--- src/rtl/bin_to_bcd_seq_pkg.sv ---
// Shared definitions for the sequential binary-to-BCD converter.
//   state_t    : FSM state encoding (IDLE, SHIFT, DONE)
//   BCD_DIGITS : number of packed BCD digits produced
//   BCD_MAX    : largest value representable in BCD_DIGITS digits
//   BCD_SAT    : pattern shown on the display when the input saturates
//   digit_needs_adj : true when a BCD digit must be corrected before a shift
package bin_to_bcd_seq_pkg;

  typedef enum logic [1:0] {
    IDLE  = 2'd0,
    SHIFT = 2'd1,
    DONE  = 2'd2
  } state_t;

  localparam int          BCD_DIGITS = 4;
  localparam int          BCD_MAX    = 9999;
  localparam logic [15:0] BCD_SAT    = 16'h9999;

  // A digit of 5 or more would become >= 10 after doubling, so it needs +3
  // before the shift to carry correctly into the next digit.
  function automatic logic digit_needs_adj(input logic [3:0] digit);
    return digit >= 4'd5;
  endfunction

endpackage

--- src/rtl/bin_to_bcd_seq_add3.sv ---
// Combinational BCD digit corrector used by the shift-and-add-3 datapath.
//   digit_in  : current 4-bit BCD digit of the scratch register
//   digit_out : digit_in + 3 when digit_in >= 5, otherwise digit_in
// Inputs above 9 never occur in a valid scratch register, so the 4-bit add
// cannot wrap for the digits that reach it (5..9 map to 8..12).
module bcd_add3
  import bin_to_bcd_seq_pkg::*;
(
  input  logic [3:0] digit_in,
  output logic [3:0] digit_out
);

  assign digit_out = digit_needs_adj(digit_in) ? (digit_in + 4'd3) : digit_in;

endmodule

--- src/rtl/bin_to_bcd_seq.sv ---
// Sequential binary-to-BCD converter (shift-and-add-3) that drives the
// Data[15:0]/Load inputs of the seven-segment display interface.
//   clk     : system clock, rising edge
//   rst     : asynchronous active-low reset, released synchronously to clk
//   start   : conversion request, only honoured while idle
//   bin_in  : unsigned binary value captured when start is accepted
//   bcd_out : packed BCD result, [3:0] units .. [15:12] thousands, held
//   load    : one-cycle pulse coinciding with each bcd_out update
//   busy    : high from the accepting edge until the result is loaded
//   ovf     : set with bcd_out when the captured value exceeded 9999
// Latency from the accepting edge to load is WIDTH+1 cycles, independent
// of the value, including the saturating case.
module bin_to_bcd_seq
  import bin_to_bcd_seq_pkg::*;
#(
  parameter int WIDTH = 14  // legal range 4..14
) (
  input  logic             clk,
  input  logic             rst,
  input  logic             start,
  input  logic [WIDTH-1:0] bin_in,
  output logic [15:0]      bcd_out,
  output logic             load,
  output logic             busy,
  output logic             ovf
);

  localparam int CNT_W = $clog2(WIDTH);

  state_t           state_reg,    state_next;
  logic [WIDTH-1:0] shift_reg,    shift_next;
  logic [15:0]      scratch_reg,  scratch_next;
  logic [CNT_W-1:0] cnt_reg,      cnt_next;
  logic             sat_reg,      sat_next;
  logic [15:0]      bcd_reg,      bcd_next;
  logic             load_reg,     load_next;
  logic             busy_reg,     busy_next;
  logic             ovf_reg,      ovf_next;

  logic [15:0]      scratch_adj;
  logic [16:0]      scratch_shifted;
  logic [31:0]      bin_ext;
  logic             bin_too_big;

  // One corrector per BCD digit of the scratch register.
  generate
    for (genvar gi = 0; gi < BCD_DIGITS; gi++) begin : g_digit
      bcd_add3 u_add3 (
        .digit_in  (scratch_reg[gi*4 +: 4]),
        .digit_out (scratch_adj[gi*4 +: 4])
      );
    end
  endgenerate

  // Corrected scratch shifted left with the next binary bit entering at the
  // bottom. Bit 16 is the digit carry-out; it is dropped because any value
  // large enough to produce it is already flagged for saturation.
  assign scratch_shifted = {scratch_adj, shift_reg[WIDTH-1]};

  assign bin_ext     = 32'(bin_in);
  assign bin_too_big = bin_ext > 32'(BCD_MAX);

  always_comb begin
    state_next   = state_reg;
    shift_next   = shift_reg;
    scratch_next = scratch_reg;
    cnt_next     = cnt_reg;
    sat_next     = sat_reg;
    bcd_next     = bcd_reg;
    load_next    = 1'b0;
    busy_next    = busy_reg;
    ovf_next     = ovf_reg;

    case (state_reg)
      IDLE: begin
        if (start) begin
          shift_next   = bin_in;
          scratch_next = '0;
          sat_next     = bin_too_big;
          cnt_next     = CNT_W'(WIDTH - 1);
          busy_next    = 1'b1;
          state_next   = SHIFT;
        end
      end

      SHIFT: begin
        scratch_next = scratch_shifted[15:0];
        shift_next   = {shift_reg[WIDTH-2:0], 1'b0};
        if (cnt_reg == '0) begin
          state_next = DONE;
        end else begin
          cnt_next = cnt_reg - CNT_W'(1);
        end
      end

      DONE: begin
        bcd_next   = sat_reg ? BCD_SAT : scratch_reg;
        ovf_next   = sat_reg;
        load_next  = 1'b1;
        busy_next  = 1'b0;
        state_next = IDLE;
      end

      default: begin
        state_next = IDLE;
      end
    endcase
  end

  always_ff @(posedge clk or negedge rst) begin
    if (!rst) begin
      state_reg   <= IDLE;
      shift_reg   <= '0;
      scratch_reg <= '0;
      cnt_reg     <= '0;
      sat_reg     <= 1'b0;
      bcd_reg     <= '0;
      load_reg    <= 1'b0;
      busy_reg    <= 1'b0;
      ovf_reg     <= 1'b0;
    end else begin
      state_reg   <= state_next;
      shift_reg   <= shift_next;
      scratch_reg <= scratch_next;
      cnt_reg     <= cnt_next;
      sat_reg     <= sat_next;
      bcd_reg     <= bcd_next;
      load_reg    <= load_next;
      busy_reg    <= busy_next;
      ovf_reg     <= ovf_next;
    end
  end

  assign bcd_out = bcd_reg;
  assign load    = load_reg;
  assign busy    = busy_reg;
  assign ovf     = ovf_reg;

endmodule

--- config.mk ---
export PLATFORM = ihp-sg13g2
export DESIGN_NAME = bin_to_bcd_seq
export DESIGN_NICKNAME = d
export VERILOG_FILES = /design/src/rtl/bin_to_bcd_seq_pkg.sv /design/src/rtl/bin_to_bcd_seq_add3.sv /design/src/rtl/bin_to_bcd_seq.sv
export SDC_FILE = /design/constraint.sdc
export NUM_CORES = 1
export LEC_CHECK = 0
export ABC_AREA = 1
export BUFFER_PORTS_ARGS = -buffer_cell sg13g2_buf_2
export CAP_MARGIN = 15
export CORE_ASPECT_RATIO = 1.25
export CORE_UTILIZATION = 35
export DETAILED_ROUTE_END_ITERATION = 10
export HOLD_SLACK_MARGIN = 0.05
export PLACE_DENSITY = 0.58
export SETUP_SLACK_MARGIN = 0.2
export SYNTH_ARGS = -nofsm -noshare
export SYNTH_HDL_FRONTEND = slang
export SYNTH_HIERARCHICAL = 1
export SYNTH_SLANG_ARGS = --single-unit
--- constraint.sdc ---
create_clock -name clk -period 2.4 [get_ports clk]
set_input_delay 0.36 -clock clk [delete_from_list [all_inputs] [get_ports clk]]
set_output_delay 0.36 -clock clk [all_outputs]
set_load 0.005 [all_outputs]
==> results.py, run 1 <==
metrics = {
    "status": {
        "status": "finished, final reports clean",
    },
    "clocking": {
        "clk_pin_slew_ps": 50,
        "cts_resized": 0,
        "cts_tree": "done",
        "numCtsBuffers": 9,
        "cts_setup_buffers": 0,
        "h-tree-depth": 3,
        "root_buffer": "buf_4",
        "cts_sinks": 56,
        "clk_path_buf_depth": 2,
        "insertion_delay_ps": 240,
        "cts_hold_buf": 0,
    },
    "timing": {
        "hold_viol_final": 0,
        "setup_tns_ps": 0,
        "setup_viol": 0,
        "whs_ps": 292,
        "fanout_violations": 0,
        "clock-skew-final_ps": 6.07,
        "rsz0062_at_grt": "no",
        "tightestPinTransition_ps": 233,
        "maxSlewHeadroom_pct": 90.7,
        "slew_violations": 0,
        "period_needed_ps": 1120,
        "max_freq_mhz": 894,
        "layout_setup_ws_ps": 1280,
        "finalCritPeriodShare_pct": 46.6,
    },
    "detailed_routing": {
        "drtPass1Iterations": 6,
        "wire_per_inst_um": 21.8,
        "final_antenna_net_count": 0,
        "vias": 2029,
        "totalWireLength_mm": 7.93,
        "avgViaCountPerCell": 5.57,
        "drt_iter0_drc": 77,
        "drc": 0,
    },
    "pwr": {
        "leakage_nw": 524,
        "vdd_drop_max_mv": 6.79,
        "power_per_cell_area_nw_per_um2": 598,
    },
    "worst_setup_path": {
        "critPathCaptureType": "flop",
        "critPathArrivalTime_ps": 1230,
        "path_max_fanout": 8,
        "critPathKind": "reg -> reg",
        "cp-start-kind": "flop",
        "worstPathRequired_ps": 2510,
    },
    "grt": {
        "grt_pass1_wl_mm": 13.4,
        "grt_start_max_net_pins": 9,
        "antenna_found_initial": 0,
        "grt_pass1_vias": 2211,
        "track_usage_pct": 5.03,
        "overflow": 0,
    },
    "flow_run": {
        "maxCapViolations": 0,
    },
    "die": {
        "design.core.area_sq_um": 13400,
        "dieArea_sq_um": 23200,
        "die_w_um": 140,
        "fp.dieH_um": 166,
        "pin_count": 36,
        "rows": 34,
        "taps": 0,
        "initial_core_util_pct": 35.8,
    },
    "placed_design": {
        "port_buffers": 35,
        "pre_cts_ws_ps": 1140,
        "gp_congestion": 0.498,
        "detailed_place_hpwl_mm": 6.21,
        "place_area_sq_um": 5210,
    },
    "layout": {
        "design_area_sq_um": 5340,
        "num-nets-final": 383,
        "n_antenna_cell": 0,
        "fin_util_pct": 39.9,
        "drive_gt1_share_pct": 21.2,
        "area_growth_pct": 11.3,
    },
    "min_path": {
        "hold_path.class": "reg -> reg",
    },
    "logic_synthesis": {
        "yosysWarnings": 7,
        "syn_area_per_cell_sq_um": 15.7,
        "syn-cell-area_sq_um": 4800,
        "syn_inst": 306,
        "syn-num-nets": 323,
    },
}
-- critical path, cell delays in order (launching register included) --
cell,delay [ps]
dfrbpq_1,210
inv_1,50
nor2_2,60
buf_1,160
buf_1,180
buf_1,190
nand2_1,90
o21ai_1,50
-- layout make-up --
cell class	instances	area, sq um
fill	857	8040
multi-input combinational	181	1620
timing repair buffer	57	481
clock buffer	9	131
inverter	61	372
sequential	56	2740
-- path summary, 6_finish.rpt --
kind,from,to,slack (ps),cells past startpoint
worst max-delay path,state_reg[0],scratch_reg[12],1280,7
worst min-delay path,bcd_out[9],bcd_out[9],290,2
worst max register to register,state_reg[0],scratch_reg[12],1280,7
worst min register to register,bcd_out[9],bcd_out[9],290,2
max in group asynchronous,rst,bcd_out[6],1440,4
min in group asynchronous,rst,shift_reg[6],320,1
-- placed cells by master (no fill, tap or decap) --
master and instances:
nand2_1 69, dfrbpq_1 56, inv_1 47, o21ai_1 39, buf_2 37, a22oi_1 21, buf_1 20, nand2_2 14
inv_2 10, nand3_1 10, buf_4 9, xnor2_1 7, nor2_1 6, a21oi_1 6, nor2b_1 5, inv_4 4
nor2_2 3, a21o_1 1
-- stage by stage --
step | instances | power, mW
after floorplan | 306 | 2.58
after global placement | 355 | 2.87
after detailed placement | 355 | 2.89
after CTS | 364 | 3.23
after global routing | 364 | 3.43
final | 364 | 3.19
-- metal layers --
metal   GRT usage [%]  share of wire [%]  wire (um)  vias to the layer above
Metal1              -                  -          -                     1128
Metal5              0                  0          0                        -
Metal2           12.0                 52       4130                      891
Metal3           8.49                 48       3780                       10
Metal4              0               0.35         28                        0
-- report_power, final --
part           internal [mW]  switching [mW]  total [mW]
combinational          0.375           0.536       0.911
clock                  0.138           0.194       0.333
sequential              1.80           0.150        1.95
Note: power is estimated with default switching activity, not from simulation.
==> run 2, diff against run 1 <==
Settings changed: ABC_AREA 1 to 0, PLACE_DENSITY 0.58 to 0.59.
Clock period 2.4 ns to 1 ns, I/O delays scaled along.
==> run 2 against run 1 <==
Flip-flop and latch count stayed put. Core utilization grew 2.6 points. Critical path type unchanged. Maximum frequency is 22% higher. Setup slack worse by 1200 ps. First-iteration DRC count down 10%. Via count is 3.4% lower. Clock skew down 2.5 ps. Power grew to 2.7 times the previous value. Synthesized cell count decreased by 13%.
==> results.py, run 2 <==
metrics = {
    "status": {
        "status": "finished, final reports clean",
    },
    "timing": {
        "setup_viol": 0,
        "period_needed_ps": 916,
        "fanout_violations": 0,
        "tightestPinTransition_ps": 262,
        "setup_tns_ps": 0,
        "maxSlewHeadroom_pct": 89.5,
        "finalCritPeriodShare_pct": 91.6,
        "max_freq_mhz": 1090,
        "clock-skew-final_ps": 3.53,
        "slew_violations": 0,
        "rsz0062_at_grt": "yes",
        "hold_viol_final": 0,
    },
    "worst_setup_path": {
        "worstPathRequired_ps": 1120,
        "critPathArrivalTime_ps": 1040,
        "cp-start-kind": "flop",
        "critPathCaptureType": "flop",
        "path_max_fanout": 4,
        "critPathKind": "reg -> reg",
        "rrSetupSlack_ps": 80,
    },
    "detailed_routing": {
        "vias": 1959,
        "avgViaCountPerCell": 5.74,
        "drtPass1Iterations": 4,
        "wire_per_inst_um": 23.8,
        "totalWireLength_mm": 8.13,
        "drc": 0,
        "final_antenna_net_count": 0,
        "drt_iter0_drc": 69,
    },
    "clocking": {
        "cts_hold_buf": 0,
        "cts_sinks": 56,
        "h-tree-depth": 3,
        "cts_tree": "done",
        "clk_pin_slew_ps": 50,
        "root_buffer": "buf_4",
        "numCtsBuffers": 9,
        "insertion_delay_ps": 240,
        "clk_path_buf_depth": 2,
    },
    "layout": {
        "final_common_cell": "dfrbpq_1",
        "n_antenna_cell": 0,
        "layout_common_cells": "dfrbpq_1 (54), buf_2 (45), mux2_1 (27)",
        "ff_latch_area_sq_um": 2750,
        "n_fill_cell": 862,
        "multiInputGateArea_sq_um": 2140,
        "area_growth_pct": 18.7,
        "drive_gt1_share_pct": 27.9,
        "design_area_sq_um": 6050,
        "num-nets-final": 353,
    },
    "placed_design": {
        "gp_congestion": 0.465,
        "detailed_place_hpwl_mm": 5.92,
        "port_buffers": 35,
        "place_area_sq_um": 5490,
    },
    "die": {
        "design.core.area_sq_um": 14200,
        "dieArea_sq_um": 24300,
        "pin_count": 36,
        "rows": 35,
        "fp.dieH_um": 170,
        "taps": 0,
        "initial_core_util_pct": 35.8,
        "die_w_um": 143,
    },
    "logic_synthesis": {
        "syn-cell-area_sq_um": 5100,
        "syn-num-nets": 284,
        "syn_area_per_cell_sq_um": 19.1,
        "yosysWarnings": 7,
        "syn_inst": 267,
    },
    "flow_run": {
        "maxCapViolations": 0,
    },
    "pwr": {
        "vdd_drop_max_mv": 6.98,
        "power_per_cell_area_nw_per_um2": 1400,
        "leakage_nw": 549,
    },
    "grt": {
        "track_usage_pct": 4.66,
        "grt_pass1_wl_mm": 12.8,
        "antenna_found_initial": 0,
        "grt_start_max_net_pins": 9,
        "grt_pass1_vias": 2085,
        "overflow": 0,
    },
    "min_path": {
        "hold_path.class": "in -> reg",
    },
}
[run 2: final timing paths]
kind	startpoint	to	cells after the start
max	state_reg[0]	shift_reg[8]	4
min	bin_in[0]	shift_reg[0]	3
max reg2reg	state_reg[0]	shift_reg[8]	4
min reg2reg	bcd_out[14]	bcd_out[14]	2
max in group asynchronous	rst	shift_reg[13]	3
min in group asynchronous	rst	shift_reg[11]	1
[run 2: final cells by class]
type	count	area share, %
clock buffers	16	3.00
flip-flops and latches	56	45.4
multi-input cells	181	35.3
inverters	17	1.53
repair buffers	71	14.8
[run 2: power by group]
part	internal (mW)	switching, mW
combinational	1.80	1.08
sequential	4.23	0.486
clock	0.411	0.490
[run 2: metrics by stage]
stage	cells	power, mW	setup WS, ps	util (%)	hold slack [ps]
after floorplan	267	6.74	155	-	247
final	341	8.49	84.2	42.6	142
after CTS	334	8.23	98.1	40.2	132
after global routing	341	8.97	43.6	42.6	119
after detailed placement	318	7.28	70.2	38.6	275
after global placement	318	7.21	84.9	38.6	272
[run 2: metal layers]
metal	wire length, um	part of all wire (%)	GRT usage, %
Metal3	3470	43	7.35
Metal4	16	0.20	0
Metal2	4640	57	11.7
Metal5	0	0	0
[run 2: timing repair]
item / in CTS / in global routing
pin swaps: 0 / 7
setup endpoints to repair: 42 / 53
hold endpoints to repair: 0 / 0
setup buffers: 0 / 7
gates resized for setup: 12 / 35
[run 2: critical path: stages (launching register included)]
cell	delay [ps]
dfrbpq_2	210
nor2b_2	180
buf_8	120
mux2_2	170
mux2_1	120
==> run 3, diff against run 2 <==
Settings changed: SETUP_SLACK_MARGIN 0.2 to 0.02.
==> run 3 against run 2 <==
Via count up 0.56%. Count of clock-buffer cells in the layout is 7 lower. Clock skew up 3.8 ps. Highest routed layer unchanged.
==> results.py, run 3 (synthesized netlist as in run 2, its figures left out) <==
metrics = {
    "detailed_routing": {
        "drc": 0,
        "totalWireLength_mm": 7.75,
        "avgViaCountPerCell": 5.86,
        "drt_iter0_drc": 84,
        "drtPass1Iterations": 4,
        "final_antenna_net_count": 0,
        "wire_per_inst_um": 23.1,
        "vias": 1970,
    },
    "die": {
        "fp.dieH_um": 170,
        "taps": 0,
        "design.core.area_sq_um": 14200,
        "initial_core_util_pct": 35.8,
        "rows": 35,
        "dieArea_sq_um": 24300,
        "die_w_um": 143,
        "pin_count": 36,
    },
    "placed_design": {
        "place_area_sq_um": 5580,
        "detailed_place_hpwl_mm": 5.79,
        "placed_cells": 324,
        "pre_cts_ws_ps": 45.1,
        "port_buffers": 35,
        "gp_congestion": 0.468,
    },
    "worst_setup_path": {
        "critPathKind": "reg -> reg",
        "reg2reg_depth": 4,
        "worstPathRequired_ps": 1120,
        "cp_cell_sequence": "or2_2, nand2_2, buf_1, mux2_1",
        "critPathArrivalTime_ps": 1040,
        "path_max_fanout": 8,
        "cp-start-kind": "flop",
        "rrSetupSlack_ps": 90,
        "path_delay_family": "simple AND/OR/NAND/NOR gates",
        "rr_endpoint": "shift_reg[6]",
        "cp_slowest_cell": "dfrbpq_2",
        "max_stage_delay_ps": 210,
        "critPathCaptureType": "flop",
        "r2r-start": "state_reg[0]",
        "cp_num_buf_inv": 1,
    },
    "pwr": {
        "leakage_nw": 561,
        "p_total_mw": 8.07,
        "vdd_drop_max_mv": 9.99,
        "power_per_cell_area_nw_per_um2": 1400,
    },
    "layout": {
        "num-nets-final": 355,
        "layout_common_cells": "dfrbpq_1 (55), buf_2 (41), mux2_1 (27)",
        "drive_gt1_share_pct": 22.0,
        "n_fill_cell": 879,
        "fin_util_pct": 40.4,
        "final_common_cell": "dfrbpq_1",
        "design_area_sq_um": 5740,
        "area_growth_pct": 12.7,
        "final_cells": 336,
        "n_antenna_cell": 0,
    },
    "timing": {
        "max_freq_mhz": 1100,
        "hold_viol_final": 0,
        "maxSlewHeadroom_pct": 91.6,
        "finalCritPeriodShare_pct": 91.3,
        "rsz0062_at_grt": "no",
        "setup_viol": 0,
        "whs_ps": 148,
        "fanout_violations": 0,
        "setup_tns_ps": 0,
        "tightestPinTransition_ps": 211,
        "slew_violations": 0,
        "period_needed_ps": 913,
        "clock-skew-final_ps": 7.28,
        "layout_setup_ws_ps": 87.5,
    },
    "min_path": {
        "hold_path.class": "in -> reg",
        "min_to": "shift_reg[0]",
        "min_path_cells": 3,
        "min-delay-start": "bin_in[0]",
    },
    "clocking": {
        "root_buffer": "buf_4",
        "clk_pin_slew_ps": 50,
        "numCtsBuffers": 9,
        "insertion_delay_ps": 240,
        "cts_hold_buf": 0,
        "h-tree-depth": 3,
        "cts_tree": "done",
        "clk_path_buf_depth": 2,
        "cts_sinks": 56,
    },
    "grt": {
        "grt_start_max_net_pins": 9,
        "overflow": 0,
        "antenna_found_initial": 0,
        "grt_pass1_vias": 2105,
        "track_usage_pct": 4.63,
        "grt_pass1_wl_mm": 12.7,
    },
    "flow_run": {
        "maxCapViolations": 0,
    },
    "status": {
        "status": "finished, final reports clean",
    },
}
==> run 3: routing by layer <==
layer   wire length (um)  GRT usage [%]
Metal2              4170           11.1
Metal3              3510           7.74
Metal4                68              0
Metal5                 0              0
==> run 3: worst max-delay path by stage <==
stage	startpoint	endpoint	slack, ps	depth (start not counted)
4_1_cts	state_reg[0]	scratch_reg[4]	30	5
6_report	state_reg[0]	shift_reg[6]	90	4
2_1_floorplan	state_reg[0]	shift_reg[10]	130	5
3_5_place_dp	state_reg[0]	shift_reg[11]	50	4
5_1_grt	state_reg[0]	shift_reg[13]	30	4
3_3_place_gp	state_reg[0]	scratch_reg[7]	70	5
==> run 3: worst reg2reg max path: stages (launching register included) <==
cell and delay, ps:
dfrbpq_2 210, or2_2 140, nand2_2 100, buf_1 170, mux2_1 190
==> run 3: what timing repair did <==
item,in CTS,in global routing
endpoints found under the setup margin,0,28
setup buffers,0,3
hold endpoints to repair,0,0
gates resized for setup,0,6
==> run 3: cell type report <==
type	instances	area [sq um]	share of cell area [%]
inverter	17	92.5	1.61
multi-input combinational	181	2060	35.9
sequential	56	2750	47.8
timing repair buffer	73	715	12.4
clock buffer	9	131	2.27
==> run 3: power breakdown <==
part | switching [mW] | internal [mW]
clock | 0.458 | 0.332
sequential | 0.470 | 4.23
combinational | 0.969 | 1.61
total | 1.90 | 6.17
